$ cat src/rtl/elastic_pipeline_pkg.sv
// elastic_pipeline_pkg: stage state encoding and occupancy counter sizing shared by the pipeline.
package elastic_pipeline_pkg;
    typedef enum logic [1:0] {EMPTY, BUSY, FULL} stage_state_t;
    function automatic int count_width(input int stages);
        return $clog2(2 * stages + 1);
    endfunction
endpackage

$ cat src/rtl/elastic_pipeline_skid.sv
// skid_stage: one registered pipeline stage with a skid register and a registered ready.
module skid_stage
    import elastic_pipeline_pkg::*;
#(
    parameter int p_width = 32
) (
    input  logic               i_clk,
    input  logic               i_rst,
    input  logic               s_valid,
    output logic               s_ready,
    input  logic [p_width-1:0] s_data,
    output logic               m_valid,
    input  logic               m_ready,
    output logic [p_width-1:0] m_data
);
    stage_state_t state_q, state_d;
    logic [p_width-1:0] main_q, main_d, skid_q, skid_d;
    logic ready_q, in_x, out_x;
    assign s_ready = ready_q;
    assign m_valid = state_q != EMPTY;
    assign m_data  = main_q;
    assign in_x    = s_valid && ready_q;
    assign out_x   = m_valid && m_ready;
    always_comb begin
        state_d = state_q;
        main_d  = main_q;
        skid_d  = skid_q;
        case (state_q)
            EMPTY: if (in_x) begin
                state_d = BUSY;
                main_d  = s_data;
            end
            BUSY: if (in_x && !out_x) begin
                state_d = FULL;
                skid_d  = s_data;
            end else if (out_x && !in_x) begin
                state_d = EMPTY;
            end else if (in_x) begin
                main_d = s_data;
            end
            FULL: if (out_x) begin
                state_d = BUSY;
                main_d  = skid_q;
            end
            default: state_d = EMPTY;
        endcase
    end
    // ready is registered from the next state, so it never depends on m_ready combinationally
    always_ff @(posedge i_clk or posedge i_rst) begin
        if (i_rst) begin
            state_q <= EMPTY;
            main_q  <= '0;
            skid_q  <= '0;
            ready_q <= 1'b0;
        end else begin
            state_q <= state_d;
            main_q  <= main_d;
            skid_q  <= skid_d;
            ready_q <= state_d != FULL;
        end
    end
endmodule

$ cat src/rtl/elastic_pipeline.sv
// elastic_pipeline: chain of skid stages with valid/ready at both ends and an occupancy counter.
module elastic_pipeline
    import elastic_pipeline_pkg::*;
#(
    parameter int p_width  = 32,
    parameter int p_stages = 3
) (
    input  logic                               i_clk,
    input  logic                               i_rst,
    input  logic                               i_valid,
    output logic                               o_ready,
    input  logic [p_width-1:0]                 i_data,
    output logic                               o_valid,
    input  logic                               i_ready,
    output logic [p_width-1:0]                 o_data,
    output logic [count_width(p_stages)-1:0]   o_count
);
    localparam int cw = count_width(p_stages);
    logic               v [p_stages+1];
    logic               r [p_stages+1];
    logic [p_width-1:0] d [p_stages+1];
    logic [cw-1:0]      count_q, count_d;
    logic               in_x, out_x;
    assign v[0]         = i_valid;
    assign d[0]         = i_data;
    assign r[p_stages]  = i_ready;
    assign o_ready      = r[0];
    assign o_valid      = v[p_stages];
    assign o_data       = d[p_stages];
    assign o_count      = count_q;
    genvar k;
    generate
        for (k = 0; k < p_stages; k++) begin : g_stage
            skid_stage #(.p_width(p_width)) u_stage (
                .i_clk   (i_clk),
                .i_rst   (i_rst),
                .s_valid (v[k]),
                .s_ready (r[k]),
                .s_data  (d[k]),
                .m_valid (v[k+1]),
                .m_ready (r[k+1]),
                .m_data  (d[k+1])
            );
        end
    endgenerate
    assign in_x    = i_valid && o_ready;
    assign out_x   = o_valid && i_ready;
    assign count_d = (in_x && !out_x) ? count_q + cw'(1) :
                     (out_x && !in_x) ? count_q - cw'(1) : count_q;
    always_ff @(posedge i_clk or posedge i_rst) begin
        if (i_rst) count_q <= '0;
        else       count_q <= count_d;
    end
endmodule

$ cat config.mk
export PLATFORM = ihp-sg13g2
export DESIGN_NAME = elastic_pipeline
export DESIGN_NICKNAME = d
export VERILOG_FILES = /design/src/rtl/elastic_pipeline_pkg.sv /design/src/rtl/elastic_pipeline_skid.sv /design/src/rtl/elastic_pipeline.sv
export SDC_FILE = /design/constraint.sdc
export NUM_CORES = 1
export LEC_CHECK = 0
export CAP_MARGIN = 5
export CORE_AREA = 20 20 195 198
export DETAILED_ROUTE_END_ITERATION = 10
export DIE_AREA = 0 0 215 218
export DONT_BUFFER_PORTS = 1
export PLACE_DENSITY = 0.75
export SYNTH_ARGS = -nofsm -noshare
export SYNTH_HDL_FRONTEND = slang
export SYNTH_SLANG_ARGS = --single-unit
$ cat constraint.sdc
create_clock -name i_clk -period 11.35 [get_ports i_clk]
set_input_delay 0.5675 -clock i_clk [delete_from_list [all_inputs] [get_ports i_clk]]
set_output_delay 0.5675 -clock i_clk [all_outputs]
set_load 0.005 [all_outputs]
$ cat ihp-sg13g2_excerpts/config.mk
# Some lines of ihp-sg13g2/config.mk
# A value set with ?= is a default, which the design's own settings replace.
export DONT_USE_CELLS += \
sg13g2_lgcp_1 \
sg13g2_sighold \
sg13g2_slgcp_1 \
sg13g2_dfrbp_2
export CORE_MARGIN ?= 17.5
export PLACE_DENSITY ?= 0.65
export MIN_ROUTING_LAYER    ?= Metal2
export MAX_ROUTING_LAYER    ?= Metal5
$ cat ihp-sg13g2_excerpts/tech.lef
# Some lines of ihp-sg13g2/lef/sg13g2_tech.lef
LAYER Metal2
  TYPE ROUTING ;
  DIRECTION VERTICAL ;
  PITCH 0.48 ;
  WIDTH 0.20 ;
END Metal2
LAYER Metal3
  TYPE ROUTING ;
  DIRECTION HORIZONTAL ;
  PITCH 0.42 ;
  WIDTH 0.20 ;
END Metal3
LAYER Metal4
  TYPE ROUTING ;
  DIRECTION VERTICAL ;
  PITCH 0.48 ;
  WIDTH 0.20 ;
END Metal4
LAYER Metal5
  TYPE ROUTING ;
  DIRECTION HORIZONTAL ;
  PITCH 0.42 ;
  WIDTH 0.20 ;
END Metal5
# Some lines of ihp-sg13g2/lef/sg13g2_stdcell.lef
SITE CoreSite
  CLASS CORE ;
  SIZE 0.48 BY 3.78 ;
END CoreSite
$ cat ihp-sg13g2_excerpts/setRC.tcl
# Some lines of ihp-sg13g2/setRC.tcl
# Resistance in kohm and capacitance in pF, per um of wire. Final timing uses extracted values instead.
set_layer_rc -layer Metal2 -resistance 2.53519E-03 -capacitance 1.69121E-04
set_layer_rc -layer Metal3 -resistance 1.54329E-03 -capacitance 1.82832E-04
set_layer_rc -layer Metal4 -resistance 6.31424E-04 -capacitance 1.66454E-04
set_layer_rc -layer Metal5 -resistance 6.84051E-04 -capacitance 8.57431E-05
set_wire_rc -signal -resistance 2.07259E-03 -capacitance 1.73072E-04
set_wire_rc -clock -resistance 2.48603E-03 -capacitance 1.44812E-04
$ cat ihp-sg13g2_excerpts/cells.lib
/* Excerpt of the cell library that the flow read, with its values unchanged. It holds, for a
   selection of cell families, the type with the most total area after synthesis of the first run.
   It also covers part of the worst setup path after layout of the first run. Some of that path's
   arcs have their delay table, with only the index points near the path's slews and loads. The
   other tables are samples, cut to their first index points. Everything else is left out. */
/* ihp-sg13g2/lib/sg13g2_stdcell_typ_1p20V_25C.lib */
library (sg13g2_stdcell_typ_1p20V_25C) {
  delay_model : table_lookup;
  capacitive_load_unit (1,pf);
  leakage_power_unit : "1pW";
  time_unit : "1ns";
  voltage_unit : "1V";
  nom_temperature : 25;
  nom_voltage : 1.2;
  operating_conditions (sg13g2_stdcell_typ_1p20V_25C) {
    process : 1;
    temperature : 25;
    voltage : 1.2;
  }
  power_lut_template (POWER_7x7ds1) {
    variable_1 : input_transition_time;
    variable_2 : total_output_net_capacitance;
  }
  lu_table_template (TIMING_DELAY_7x7ds1) {
    variable_1 : input_net_transition;
    variable_2 : total_output_net_capacitance;
  }
  power_lut_template (passive_POWER_7x1ds1) {
    variable_1 : input_transition_time;
  }
  cell (sg13g2_buf_1) {
    area : 7.2576;
    pin (X) {
      direction : "output";
      function : "A";
      max_capacitance : 0.3;
      timing () {
        related_pin : "A";
        timing_sense : positive_unate;
        timing_type : combinational;
        cell_rise (TIMING_DELAY_7x7ds1) {
          index_1 ("0.0186, 0.0966, 0.174, 0.3294, 0.6408");
          index_2 ("0.0234, 0.039, 0.0648");
          values ( \
            "0.115315, 0.158891, 0.230819", \
            "0.149228, 0.192875, 0.26469", \
            "0.170779, 0.214343, 0.286279", \
            "0.202704, 0.246186, 0.317797", \
            "0.249008, 0.292117, 0.363637" \
          );
        }
      }
    }
    pin (A) {
      direction : "input";
      capacitance : 0.00226339;
    }
  }
  cell (sg13g2_dfrbpq_1) {
    area : 48.9888;
    cell_leakage_power : 510.516;
    pin (Q) {
      direction : "output";
      function : "IQ";
      max_capacitance : 0.3;
      timing () {
        related_pin : "CLK";
        timing_sense : non_unate;
        timing_type : rising_edge;
        cell_rise (TIMING_DELAY_7x7ds1) {
          index_1 ("0.0186, 0.0966, 0.174");
          index_2 ("0.001, 0.0234, 0.039");
          values ( \
            "0.156312, 0.221556, 0.264872", \
            "0.193883, 0.259702, 0.303134", \
            "0.219552, 0.28525, 0.328671" \
          );
        }
      }
    }
    pin (CLK) {
      direction : "input";
      capacitance : 0.00276968;
      internal_power () {
        rise_power (passive_POWER_7x1ds1) {
          index_1 ("0.0186, 0.0966");
          values ( \
            "0.0110468, 0.0106605" \
          );
        }
      }
    }
    pin (D) {
      direction : "input";
      capacitance : 0.00141962;
    }
    pin (RESET_B) {
      direction : "input";
      capacitance : 0.00508666;
    }
    ff (IQ,IQN) {
      clear : "RESET_B'";
      clocked_on : "CLK";
      next_state : "D";
    }
  }
  cell (sg13g2_mux2_1) {
    area : 18.144;
    cell_leakage_power : 246.339;
    pin (X) {
      direction : "output";
      function : "(!S*A0)+(S*A1)";
      max_capacitance : 0.3;
      internal_power () {
        related_pin : "S";
        rise_power (POWER_7x7ds1) {
          index_1 ("0.0186, 0.0966");
          index_2 ("0.001, 0.0234");
          values ( \
            "0.00907677, 0.00945737", \
            "0.00898543, 0.00934673" \
          );
        }
      }
    }
    pin (A0) {
      direction : "input";
      capacitance : 0.00278055;
    }
    pin (A1) {
      direction : "input";
      capacitance : 0.00288461;
    }
    pin (S) {
      direction : "input";
      capacitance : 0.00505031;
    }
  }
  cell (sg13g2_nor2b_1) {
    area : 9.072;
    cell_leakage_power : 130.258;
    pin (Y) {
      direction : "output";
      function : "!(A+!B_N)";
      max_capacitance : 0.3;
    }
    pin (A) {
      direction : "input";
      capacitance : 0.00292348;
    }
    pin (B_N) {
      direction : "input";
      capacitance : 0.00226593;
    }
  }
  cell (sg13g2_nor4_1) {
    area : 10.8864;
    pin (Y) {
      direction : "output";
      function : "!(A+B+C+D)";
      max_capacitance : 0.3;
      timing () {
        related_pin : "D";
        timing_sense : negative_unate;
        timing_type : combinational;
        cell_rise (TIMING_DELAY_7x7ds1) {
          index_1 ("0.0186, 0.0966, 0.174, 0.3294");
          index_2 ("0.0234, 0.039");
          values ( \
            "0.340684, 0.524092", \
            "0.36616, 0.550425", \
            "0.393262, 0.577371", \
            "0.450934, 0.636209" \
          );
        }
      }
    }
    pin (A) {
      direction : "input";
      capacitance : 0.00298675;
    }
    pin (B) {
      direction : "input";
      capacitance : 0.003003;
    }
    pin (C) {
      direction : "input";
      capacitance : 0.00297233;
    }
    pin (D) {
      direction : "input";
      capacitance : 0.00283259;
    }
  }
  cell (sg13g2_o21ai_1) {
    area : 9.072;
    cell_leakage_power : 126.64;
    pin (Y) {
      direction : "output";
      function : "!((A1+A2)*B1)";
      max_capacitance : 0.3;
      timing () {
        related_pin : "A2";
        timing_sense : negative_unate;
        timing_type : combinational;
        cell_fall (TIMING_DELAY_7x7ds1) {
          index_1 ("0.0186, 0.0966, 0.174");
          index_2 ("0.001, 0.0234");
          values ( \
            "0.0393224, 0.133673", \
            "0.0625656, 0.168741", \
            "0.0752713, 0.197652" \
          );
        }
      }
    }
    pin (A1) {
      direction : "input";
      capacitance : 0.00337155;
    }
    pin (A2) {
      direction : "input";
      capacitance : 0.0033406;
    }
    pin (B1) {
      direction : "input";
      capacitance : 0.00320963;
    }
  }
}
# Cells and area after synthesis of the first run, for the excerpt's cell types
# synth_cell_usage
lib_cell	n	total_area_um2
dfrbpq_1	204	9993.7
mux2_1	228	4136.8
o21ai_1	39	353.8
nor2b_1	38	344.7
buf_1	45	326.6
nor4_1	2	21.8
types not in the excerpt (22)	137	1395.2
total	693	16572.7

# Slew, load and delay along the final worst setup path of the first run
# Extracted parasitics: loads include the wires, and delays are computed at the effective capacitance, not at the whole load.
# layout_path_start
path_type	flip-flop to flip-flop
launch_clock_arrival_ns	0.2903
# layout_path_arcs
lib_cell	arc	edges	wire_delay_in_ns	in_slew_ns	fanout	output_load_pF	arc_delay_ns
dfrbpq_1	CLK->Q	rise->rise	0.0000	0.0256	7	0.0290	0.2404
o21ai_1	A2->Y	rise->fall	0.0003	0.1233	4	0.0233	0.1777
nor4_1	D->Y	fall->rise	0.0004	0.1508	7	0.0344	0.5142
buf_1	A->X	rise->rise	0.0006	0.6090	6	0.0333	0.2714
buf_1	A->X	rise->rise	0.0005	0.1445	8	0.0494	0.2346
buf_1	A->X	rise->rise	0.0009	0.2058	8	0.0474	0.2439
mux2_1	S->X	rise->fall	0.0007	0.1983	1	0.0040	0.2070
# layout_capture
t_arrival_ns	2.1828
required_time_ns	11.5195
setup_slack_ns	9.3366

==> results.toml, run 1 <==
[outcome]
status = "finished, final reports clean"

[clocking]
cts_max_path_buffers = 3
ctsHoldBuffers = 0
cts_setup_buffers = 0
cts_buffers = 31
clkSinkCount = 204
cts.root.buffer_cell = "buf_8"
postCtsResizedCells = 0
htreeDepth = 2
clk_pin_slew_ns = 0.03
cts_tree = "done"
insertion_delay_ns = 0.29

[timing]
slew_headroom = 0.7571
setup_viol = 0
fin_setup_tns_ns = 0
period_share = 0.1774
drv_fanout = 0
worst_slack_ns = 9.337
hold_viol_final = 0
finalClockSkew_ns = 0.005564
slew_viol_final = 0
whs_ns = 0.2974
worstMarginPinSlew_ns = 0.6090
fmax_ghz = 0.4967
rsz0062_at_grt = "no"
min_period_ns = 2.013

[detailed_routing]
routed_via_density = 6.413
wl_metal4_microns = 187
metal2Wirelength_mm = 10.97
ant_nets = 0
wl_mm = 21.92
initialDrtViolationCount = 149
drc_errors = 0
wl_metal3_mm = 10.76
vias = 4694
wire_per_inst_microns = 29.95
dr.pass1.iters = 4

[placement]
place_area_sq_um = 16340
hpwl_mm = 17.36
io_buffer_count = 0
gp_congestion = 0.5086
place_ws_ns = 9.089

[setup_path]
cp_common_cell = "buf_1"
worstPathArrival_ns = 2.18
cp_num_buf_inv = 3
path_cells = "o21ai_1 > nor4_1 > buf_1 > buf_1 > buf_1 > mux2_1"
endpoint_kind = "flip-flop"
crit_slowest_cell = "nor4_1"
start_kind = "flip-flop"
cpPeakStageDelay_ns = 0.51
cp_max_fo = 8
crit_type = "flip-flop to flip-flop"
critPathTopFamily = "buffers and inverters"
critPathRequiredTime_ns = 11.52

[pwr]
p_leak_nw = 929.5
irDropWorstVdd_mv = 1.758
power-per-cell-area_nw_per_um2 = 155.5
p_total_mw = 2.758

[cells_and_area]
area_growth_pct = 7.040
fillers = 1433
mostFrequentLayoutCells = "mux2_1, dfrbpq_1, buf_1"
finish.instance_area_sq_um = 17740
final_common_cell = "mux2_1"
n_antenna_cell = 0
drive_gt1_frac = 0.04781
nNetsFinal = 767

[die]
core_sq_um = 30380
die_x_microns = 215
start_util = 0.5455
taps = 0
die_h_microns = 218
rows = 46
die_area_sq_um = 46870
io_pins = 73

[yosys]
synth_area_sq_um = 16570
synth_area_leaders = "dfrbpq_1, mux2_1, o21ai_1"
syn-num-nets = 729
yosys.cell_types.count = 28
synth-seq-area-share = 0.6030
syn-instance-count = 693
syn_avg_cell_area_sq_um = 23.91
ys_warn_count = 1
synth_largest_area_cell = "dfrbpq_1"
synth.top_cell.area_share = 0.6030
synth.ff_latch_count = 204

[job]
cap_viol_max_count = 0

[grt]
first_global_vias = 5372
antenna_found_initial = 0
grt_pass1_wl_mm = 35.29
grt_util_all_layers = 0.06321
grt_start_max_net_pins = 9
grt_overflow_total = 0

[hold_path]
hp-class = "flip-flop to flip-flop"
## cell families (layout without fill, tap and decap cells)
group                     after synthesis  count (layout)  synth area share
AOI/OAI and AO/OA                      75              75           0.04171
and+or+nand+nor                        97              97           0.05003
buffers and inverters                  86             125           0.05299
DFF                                   204             204            0.6030
xor gates and xnor gates                3               3          0.002628
muxes                                 228             228            0.2496
## through the flow
stage | cells | util
CTS | 732 | 0.5839
finish | 732 | 0.5839
global route | 732 | 0.5839
global placement | 698 | 0.5379
detailed placement | 698 | 0.5379
floorplan | 693 | -
## metal layers
layer / vias to the layer above / GRT usage / share of wire
Metal1: 2616 / - / -
Metal2: 2056 / 0.1414 / 0.50
Metal3: 22 / 0.1129 / 0.49
Metal4: 0 / 0.0007444 / 0.0085
Metal5: - / 0 / 0
## state kept, by name, summed over array words and instances (netlist names)
register and flops:
g_stage.u_stage.m_data 96, g_stage.u_stage.s_ready 3, g_stage.u_stage.skid_q 96, g_stage.u_stage.state_q 6, o_count 3
## power breakdown
group | switching (mW) | internal, mW | total (mW)
clock | 0.193 | 0.389 | 0.583
sequential | 0.146 | 1.45 | 1.60
combinational | 0.220 | 0.355 | 0.575
## synth_stat cells
cell	instances
mux2_1	228
o21ai_1	39
and3_1	1
or3_1	1
or2_1	2
nand2_1	35
buf_4	5
nor4_1	2
nand3_1	2
buf_16	1
buf_2	17
nor2_1	2
nor3_1	4
nand4_1	1
and2_1	3
xnor2_1	2
inv_1	8
a21o_1	1
nor2b_1	38
nand2b_1	5
a21oi_1	33
buf_1	45
dfrbpq_1	204
xor2_1	1
buf_8	10
a22oi_1	1
a21oi_2	1
nand3b_1	1
## tightest hold or removal path, stage by stage (launching register included)
cell and delay (ns):
dfrbpq_1 0.19, nand2_1 0.04, o21ai_1 0.04
## layout make-up
class | count | area [sq um] | area share
Clock buffer | 33 | 1388 | 0.07825
Clock inverter | 1 | 10.89 | 0.0006137
Inverter | 8 | 43.55 | 0.002455
Multi-Input combinational cell | 403 | 5701 | 0.3214
Sequential cell | 204 | 9994 | 0.5634
Timing Repair Buffer | 83 | 602.4 | 0.03396
## worst paths after layout
check,startpoint,end,slack [ns],cells past startpoint
setup / recovery,g_stage[1].u_stage.state_q[1]$_DFF_PP0_,g_stage[2].u_stage.skid_q[24]$_DFFE_PP0P_,9.34,6
hold / removal,g_stage[1].u_stage.m_data[5]$_DFFE_PP0P_,g_stage[1].u_stage.m_data[5]$_DFFE_PP0P_,0.30,2
setup reg to reg,g_stage[1].u_stage.state_q[1]$_DFF_PP0_,g_stage[2].u_stage.skid_q[24]$_DFFE_PP0P_,9.34,6
hold reg to reg,g_stage[1].u_stage.m_data[5]$_DFFE_PP0P_,g_stage[1].u_stage.m_data[5]$_DFFE_PP0P_,0.30,2
max in group asynchronous,i_rst,g_stage[0].u_stage.skid_q[6]$_DFFE_PP0P_,9.39,8
min in group asynchronous,i_rst,g_stage[2].u_stage.m_data[22]$_DFFE_PP0P_,0.48,1
No activity file was read; power rests on OpenSTA's default activity.
==> run 2, diff against run 1 <==
--- a/config.mk
+++ b/config.mk
@@ -5,10 +5,11 @@
 export SDC_FILE = /design/constraint.sdc
 export NUM_CORES = 1
 export LEC_CHECK = 0
+export ABC_AREA = 1
 export CAP_MARGIN = 5
-export CORE_AREA = 20 20 195 198
+export CORE_AREA = 20 20 199 202
 export DETAILED_ROUTE_END_ITERATION = 10
-export DIE_AREA = 0 0 215 218
+export DIE_AREA = 0 0 219 222
 export DONT_BUFFER_PORTS = 1
 export PLACE_DENSITY = 0.75
 export SYNTH_ARGS = -nofsm -noshare
==> constraint.sdc (replaced) <==
create_clock -name i_clk -period 2.06 [get_ports i_clk]
set_input_delay 0.103 -clock i_clk [delete_from_list [all_inputs] [get_ports i_clk]]
set_output_delay 0.103 -clock i_clk [all_outputs]
set_load 0.005 [all_outputs]
==> results.toml, run 2 <==
[hold_path]
hp-class = "input pin to flip-flop"

[yosys]
synth_area_leaders = "dfrbpq_1, nand2_1, o21ai_1"
yosys.cell_types.count = 20
synth_area_sq_um = 17240
ys.flop_type = "dfrbpq_1"
synth-xor-area-share = 0.001684
synth_comb_area_leader = "simple AND/OR/NAND/NOR gates"
syn-instance-count = 1079
synth_common_cells = "nand2_1, dfrbpq_1, o21ai_1"
synth-seq-area-share = 0.5795
synth_compound_gate_area_share = 0.1396
synthMuxAreaShare = 0
synth.ff_latch_count = 204
synth-simple-area-share = 0.1718
ys_warn_count = 1
synth.top_cell.area_share = 0.5795
synth_largest_area_cell = "dfrbpq_1"
synth.most_common_cell = "nand2_1"
syn_avg_cell_area_sq_um = 15.98
syn-num-nets = 1115

[timing]
slew_headroom = 0.9021
min_period_ns = 1.406
period_share = 0.6827
worst_slack_ns = 0.6536
setup_viol = 0
fin_setup_tns_ns = 0
fmax_ghz = 0.7111
whs_ns = 0.04538
drv_fanout = 0
finalClockSkew_ns = 0.009818
rsz0062_at_grt = "no"
slew_viol_final = 0
hold_viol_final = 0
worstMarginPinSlew_ns = 0.2455

[grt]
grt_pass1_wl_mm = 39.52
antenna_found_initial = 0
grt_util_all_layers = 0.06757
grt_start_max_net_pins = 9
grt_overflow_total = 0
first_global_vias = 6928

[clocking]
cts_buffers = 31
cts.root.buffer_cell = "buf_8"
cts_tree = "done"
clkSinkCount = 204
htreeDepth = 2
cts_max_path_buffers = 3
clk_pin_slew_ns = 0.03
postCtsResizedCells = 0
insertion_delay_ns = 0.30

[detailed_routing]
routed_via_density = 5.553
wl_mm = 24.56
ant_nets = 0
wire_per_inst_microns = 20.79
wl_metal4_microns = 181
drc_errors = 0
wl_metal3_mm = 12.12
initialDrtViolationCount = 252
dr.pass1.iters = 4
vias = 6558
metal2Wirelength_mm = 12.25

[die]
start_util = 0.5436
core_sq_um = 31720
die_area_sq_um = 48620
io_pins = 73
rows = 47
die_x_microns = 219
die_h_microns = 222
taps = 0

[placement]
gp_congestion = 0.5109
hpwl_mm = 19.16
place_area_sq_um = 17040
io_buffer_count = 0
place_ws_ns = 0.6576

[pwr]
irDropWorstVdd_mv = 13.74
power-per-cell-area_nw_per_um2 = 695.8
p_leak_nw = 917.5

[cells_and_area]
nNetsFinal = 1216
drive_gt1_frac = 0.04826
mostFrequentLayoutCells = "nand2_1, dfrbpq_1, o21ai_1"
fillers = 1638
final_common_cell = "nand2_1"
n_antenna_cell = 0
area_growth_pct = 10.04
finish.instance_area_sq_um = 18980

[setup_path]
rr_worst_depth = 10
worstPathArrival_ns = 1.57
crit_type = "flip-flop to flip-flop"
endpoint_kind = "flip-flop"
r2r_slack_ns = 0.65
crit_start = "g_stage[0].u_stage.state_q[1]$_DFF_PP0_"
start_kind = "flip-flop"
crit-reg2reg-launch = "g_stage[0].u_stage.state_q[1]$_DFF_PP0_"
cp_max_fo = 8
r2r_end = "g_stage[0].u_stage.m_data[22]$_DFFE_PP0P_"
critPathRequiredTime_ns = 2.22
crit_path_end = "g_stage[0].u_stage.m_data[22]$_DFFE_PP0P_"

[job]
cap_viol_max_count = 0

[outcome]
status = "finished, final reports clean"
run 2: cell types whose count changed after synthesis, sizes merged, moves of 21 or more:
cell | before | now
buf | 78 | 99
mux2 | 228 | 0
inv | 8 | 116
nor2 | 2 | 71
nor2b | 38 | 0
a21oi | 34 | 68
nand3 | 2 | 40
o21ai | 39 | 195
nand2 | 35 | 280
run 2: worst min path at each step:
stage / slack (ns) / endpoint / start / cells after the start
2_1_floorplan: 0.20 / g_stage[2].u_stage.state_q[1]$_DFF_PP0_ / i_ready / 1
3_3_place_gp: 0.21 / g_stage[2].u_stage.state_q[1]$_DFF_PP0_ / i_ready / 1
3_5_place_dp: 0.22 / g_stage[2].u_stage.state_q[1]$_DFF_PP0_ / i_ready / 1
4_1_cts: 0.02 / o_count[2]$_DFFE_PP0P_ / i_ready / 4
5_1_grt: 0.04 / o_count[2]$_DFFE_PP0P_ / i_ready / 4
6_report: 0.05 / o_count[2]$_DFFE_PP0P_ / i_ready / 4
run 2: metrics by stage:
stage / cells / utilization / power (mW)
after floorplan: 1079 / - / 9.705
after global placement: 1114 / 0.5371 / 9.924
after detailed placement: 1114 / 0.5371 / 10.02
after CTS: 1181 / 0.5981 / 13.31
after global routing: 1181 / 0.5981 / 13.88
final: 1181 / 0.5981 / 13.20
run 2: where the power goes:
group / internal, mW / switching (mW) / total [mW]
registers: 7.37 / 0.467 / 7.84
logic: 0.817 / 1.32 / 2.14
clock network: 2.14 / 1.08 / 3.22
run 2: cells by family after synthesis:
| family | Yosys count |
|---|---|
| and+or+nand+nor | 394 |
| AOI/OAI and AO/OA | 264 |
| buffers and inverters | 215 |
| DFF | 204 |
| xor gates and xnor gates | 2 |
run 2: final cells by class:
class / instances / area (sq um) / share of cell area
Clock buffer: 33 / 1388 / 0.07315
Clock inverter: 1 / 10.89 / 0.0005737
Timing Repair Buffer: 167 / 1530 / 0.08061
Inverter: 116 / 653.2 / 0.03442
Multi-Input combinational cell: 660 / 5400 / 0.2846
Sequential cell: 204 / 9994 / 0.5267
run 2: repair_timing:
item,CTS,global route
setup buffers,0,0
hold buffers,33,0
endpoints found under the hold margin,34,0
run 2: layer usage:
metal   vias to the layer above  share of wire  global-route usage
Metal4                        0         0.0074                   0
Metal5                        -              0                   0
Metal2                     2746           0.50              0.1494
Metal3                       29           0.49              0.1233
Metal1                     3783              -                   -
run 2: worst max-delay path, cell delays in order (launching register included):
cell and delay (ns):
dfrbpq_1 0.19, inv_2 0.05, nor2_2 0.12, buf_1 0.20
buf_1 0.16, buf_1 0.16, buf_1 0.17, nand2_1 0.07
o21ai_1 0.05, nand2_1 0.07, o21ai_1 0.04
==> run 3, diff against run 2 <==
==> constraint.sdc (replaced) <==
create_clock -name i_clk -period 1.3 [get_ports i_clk]
set_input_delay 0.065 -clock i_clk [delete_from_list [all_inputs] [get_ports i_clk]]
set_output_delay 0.065 -clock i_clk [all_outputs]
set_load 0.005 [all_outputs]
==> results.toml, run 3 (synthesized netlist as in run 2, its figures left out) <==
[outcome]
status = "finished, final reports clean"

[timing]
slew_headroom = 0.8870
rsz0062_at_grt = "no"
worst_slack_ns = 0.1947
min_period_ns = 1.105
setup_viol = 0
drv_fanout = 0
period_share = 0.8502
hold_viol_final = 0
worstMarginPinSlew_ns = 0.2834
slew_viol_final = 0
whs_ns = 0.01309
fmax_ghz = 0.9048
fin_setup_tns_ns = 0
finalClockSkew_ns = 0.01046

[hold_path]
worstHoldStart = "i_ready"
hold_path_end = "g_stage[2].u_stage.state_q[0]$_DFF_PP0_"
hp-class = "input pin to flip-flop"
hold_depth = 5

[clocking]
cts_setup_buffers = 0
cts_buffers = 31
cts_max_path_buffers = 3
clkSinkCount = 204
clk_pin_slew_ns = 0.03
cts_tree = "done"
insertion_delay_ns = 0.30
htreeDepth = 2
cts.root.buffer_cell = "buf_8"

[grt]
grt_overflow_total = 0
first_global_vias = 6956
grt_util_all_layers = 0.06941
antenna_found_initial = 0
grt_pass1_wl_mm = 40.69
grt_start_max_net_pins = 9

[detailed_routing]
wl_metal3_mm = 12.38
wire_per_inst_microns = 21.18
initialDrtViolationCount = 261
drc_errors = 0
wl_metal4_microns = 275
vias = 6807
metal2Wirelength_mm = 12.72
ant_nets = 0
wl_mm = 25.39
routed_via_density = 5.677
highest_layer = "Metal5"
dr.pass1.iters = 4

[setup_path]
worstPathArrival_ns = 1.27
cp_max_fo = 8
crit_type = "flip-flop to flip-flop"
crit-reg2reg-launch = "g_stage[0].u_stage.s_ready$_DFF_PP0_"
path_cells = "nand2_2 > nor2_1 > nand2_1 > buf_8 > buf_2 > o21ai_1"
r2r_end = "g_stage[0].u_stage.skid_q[18]$_DFFE_PP0P_"
r2r_slack_ns = 0.19
crit_slowest_cell = "nand2_1"
cp_num_buf_inv = 2
rr_worst_depth = 6
cpPeakStageDelay_ns = 0.23
start_kind = "flip-flop"
critPathRequiredTime_ns = 1.46
endpoint_kind = "flip-flop"
critPathTopFamily = "simple AND/OR/NAND/NOR gates"

[placement]
gp_congestion = 0.5084
place_area_sq_um = 17320
place_ws_ns = 0.1798
io_buffer_count = 0
hpwl_mm = 19.79

[pwr]
swShare = 0.2197
p_leak_nw = 905.4
irDropWorstVdd_mv = 13.73
comb_power_share = 0.169
power-per-cell-area_nw_per_um2 = 1096
switchingPower_mw = 4.634
p_int_mw = 16.46
clkPwrFrac = 0.242
p_total_mw = 21.10
pwr-share-seq = 0.589

[die]
die_h_microns = 222
taps = 0
die_area_sq_um = 48620
die_x_microns = 219
io_pins = 73
core_sq_um = 31720
rows = 47
start_util = 0.5436

[cells_and_area]
nNetsFinal = 1234
finish.instance_area_sq_um = 19260
final_common_cell = "nand2_1"
area_growth_pct = 11.67
n_antenna_cell = 0
drive_gt1_frac = 0.06922
mostFrequentLayoutCells = "nand2_1, dfrbpq_1, o21ai_1"

[job]
cap_viol_max_count = 0
## run 3: area by class of cell
type                       count  area, sq um
clock inverter                 1        10.89
fill                        1616        12470
inverter                     116        653.2
multi-input combinational    660         5400
sequential                   204         9994
clock buffer                  33         1388
timing repair buffer         185         1811
## run 3: worst min-delay path, stage by stage
cell and delay, ns:
inv_2 0.02, nand2_2 0.03, nor2_1 0.04, nand2b_1 0.04, nand3_1 0.07
## run 3: how the worst max path moves through the flow
stage	startpoint	endpoint	depth (start not counted)
finish	g_stage[0].u_stage.s_ready$_DFF_PP0_	g_stage[0].u_stage.skid_q[18]$_DFFE_PP0P_	6
global route	g_stage[2].u_stage.s_ready$_DFF_PP0_	g_stage[1].u_stage.m_data[10]$_DFFE_PP0P_	8
CTS	g_stage[0].u_stage.s_ready$_DFF_PP0_	g_stage[0].u_stage.skid_q[18]$_DFFE_PP0P_	6
detailed placement	g_stage[0].u_stage.s_ready$_DFF_PP0_	g_stage[0].u_stage.skid_q[18]$_DFFE_PP0P_	6
global placement	g_stage[0].u_stage.s_ready$_DFF_PP0_	g_stage[0].u_stage.skid_q[23]$_DFFE_PP0P_	6
floorplan	i_rst	g_stage[0].u_stage.m_data[0]$_DFFE_PP0P_	1
## run 3: metrics by stage
step | util | cells
finish | 0.6070 | 1199
global route | 0.6070 | 1199
CTS | 0.6070 | 1199
detailed placement | 0.5459 | 1132
global placement | 0.5459 | 1132
floorplan | - | 1079
## run 3: power groups by stage
stage	registers (mW)	logic, mW	clock network, mW
after global routing	12.6	4.11	5.38
after global placement	12.5	3.37	0
after detailed placement	12.5	3.49	0
after CTS	12.5	3.58	5.16
final	12.4	3.57	5.10
after floorplan	12.2	3.16	0
## run 3: timing repair
action | 4_1_cts | 5_1_grt
gates resized for setup | 0 | 0
hold buffers | 33 | 0
endpoints found under the hold margin | 61 | 0
## run 3: per-layer routing
layer	vias up	track usage
Metal1	3801	-
Metal2	2934	0.1565
Metal3	68	0.1244
Metal4	4	0
Metal5	-	0
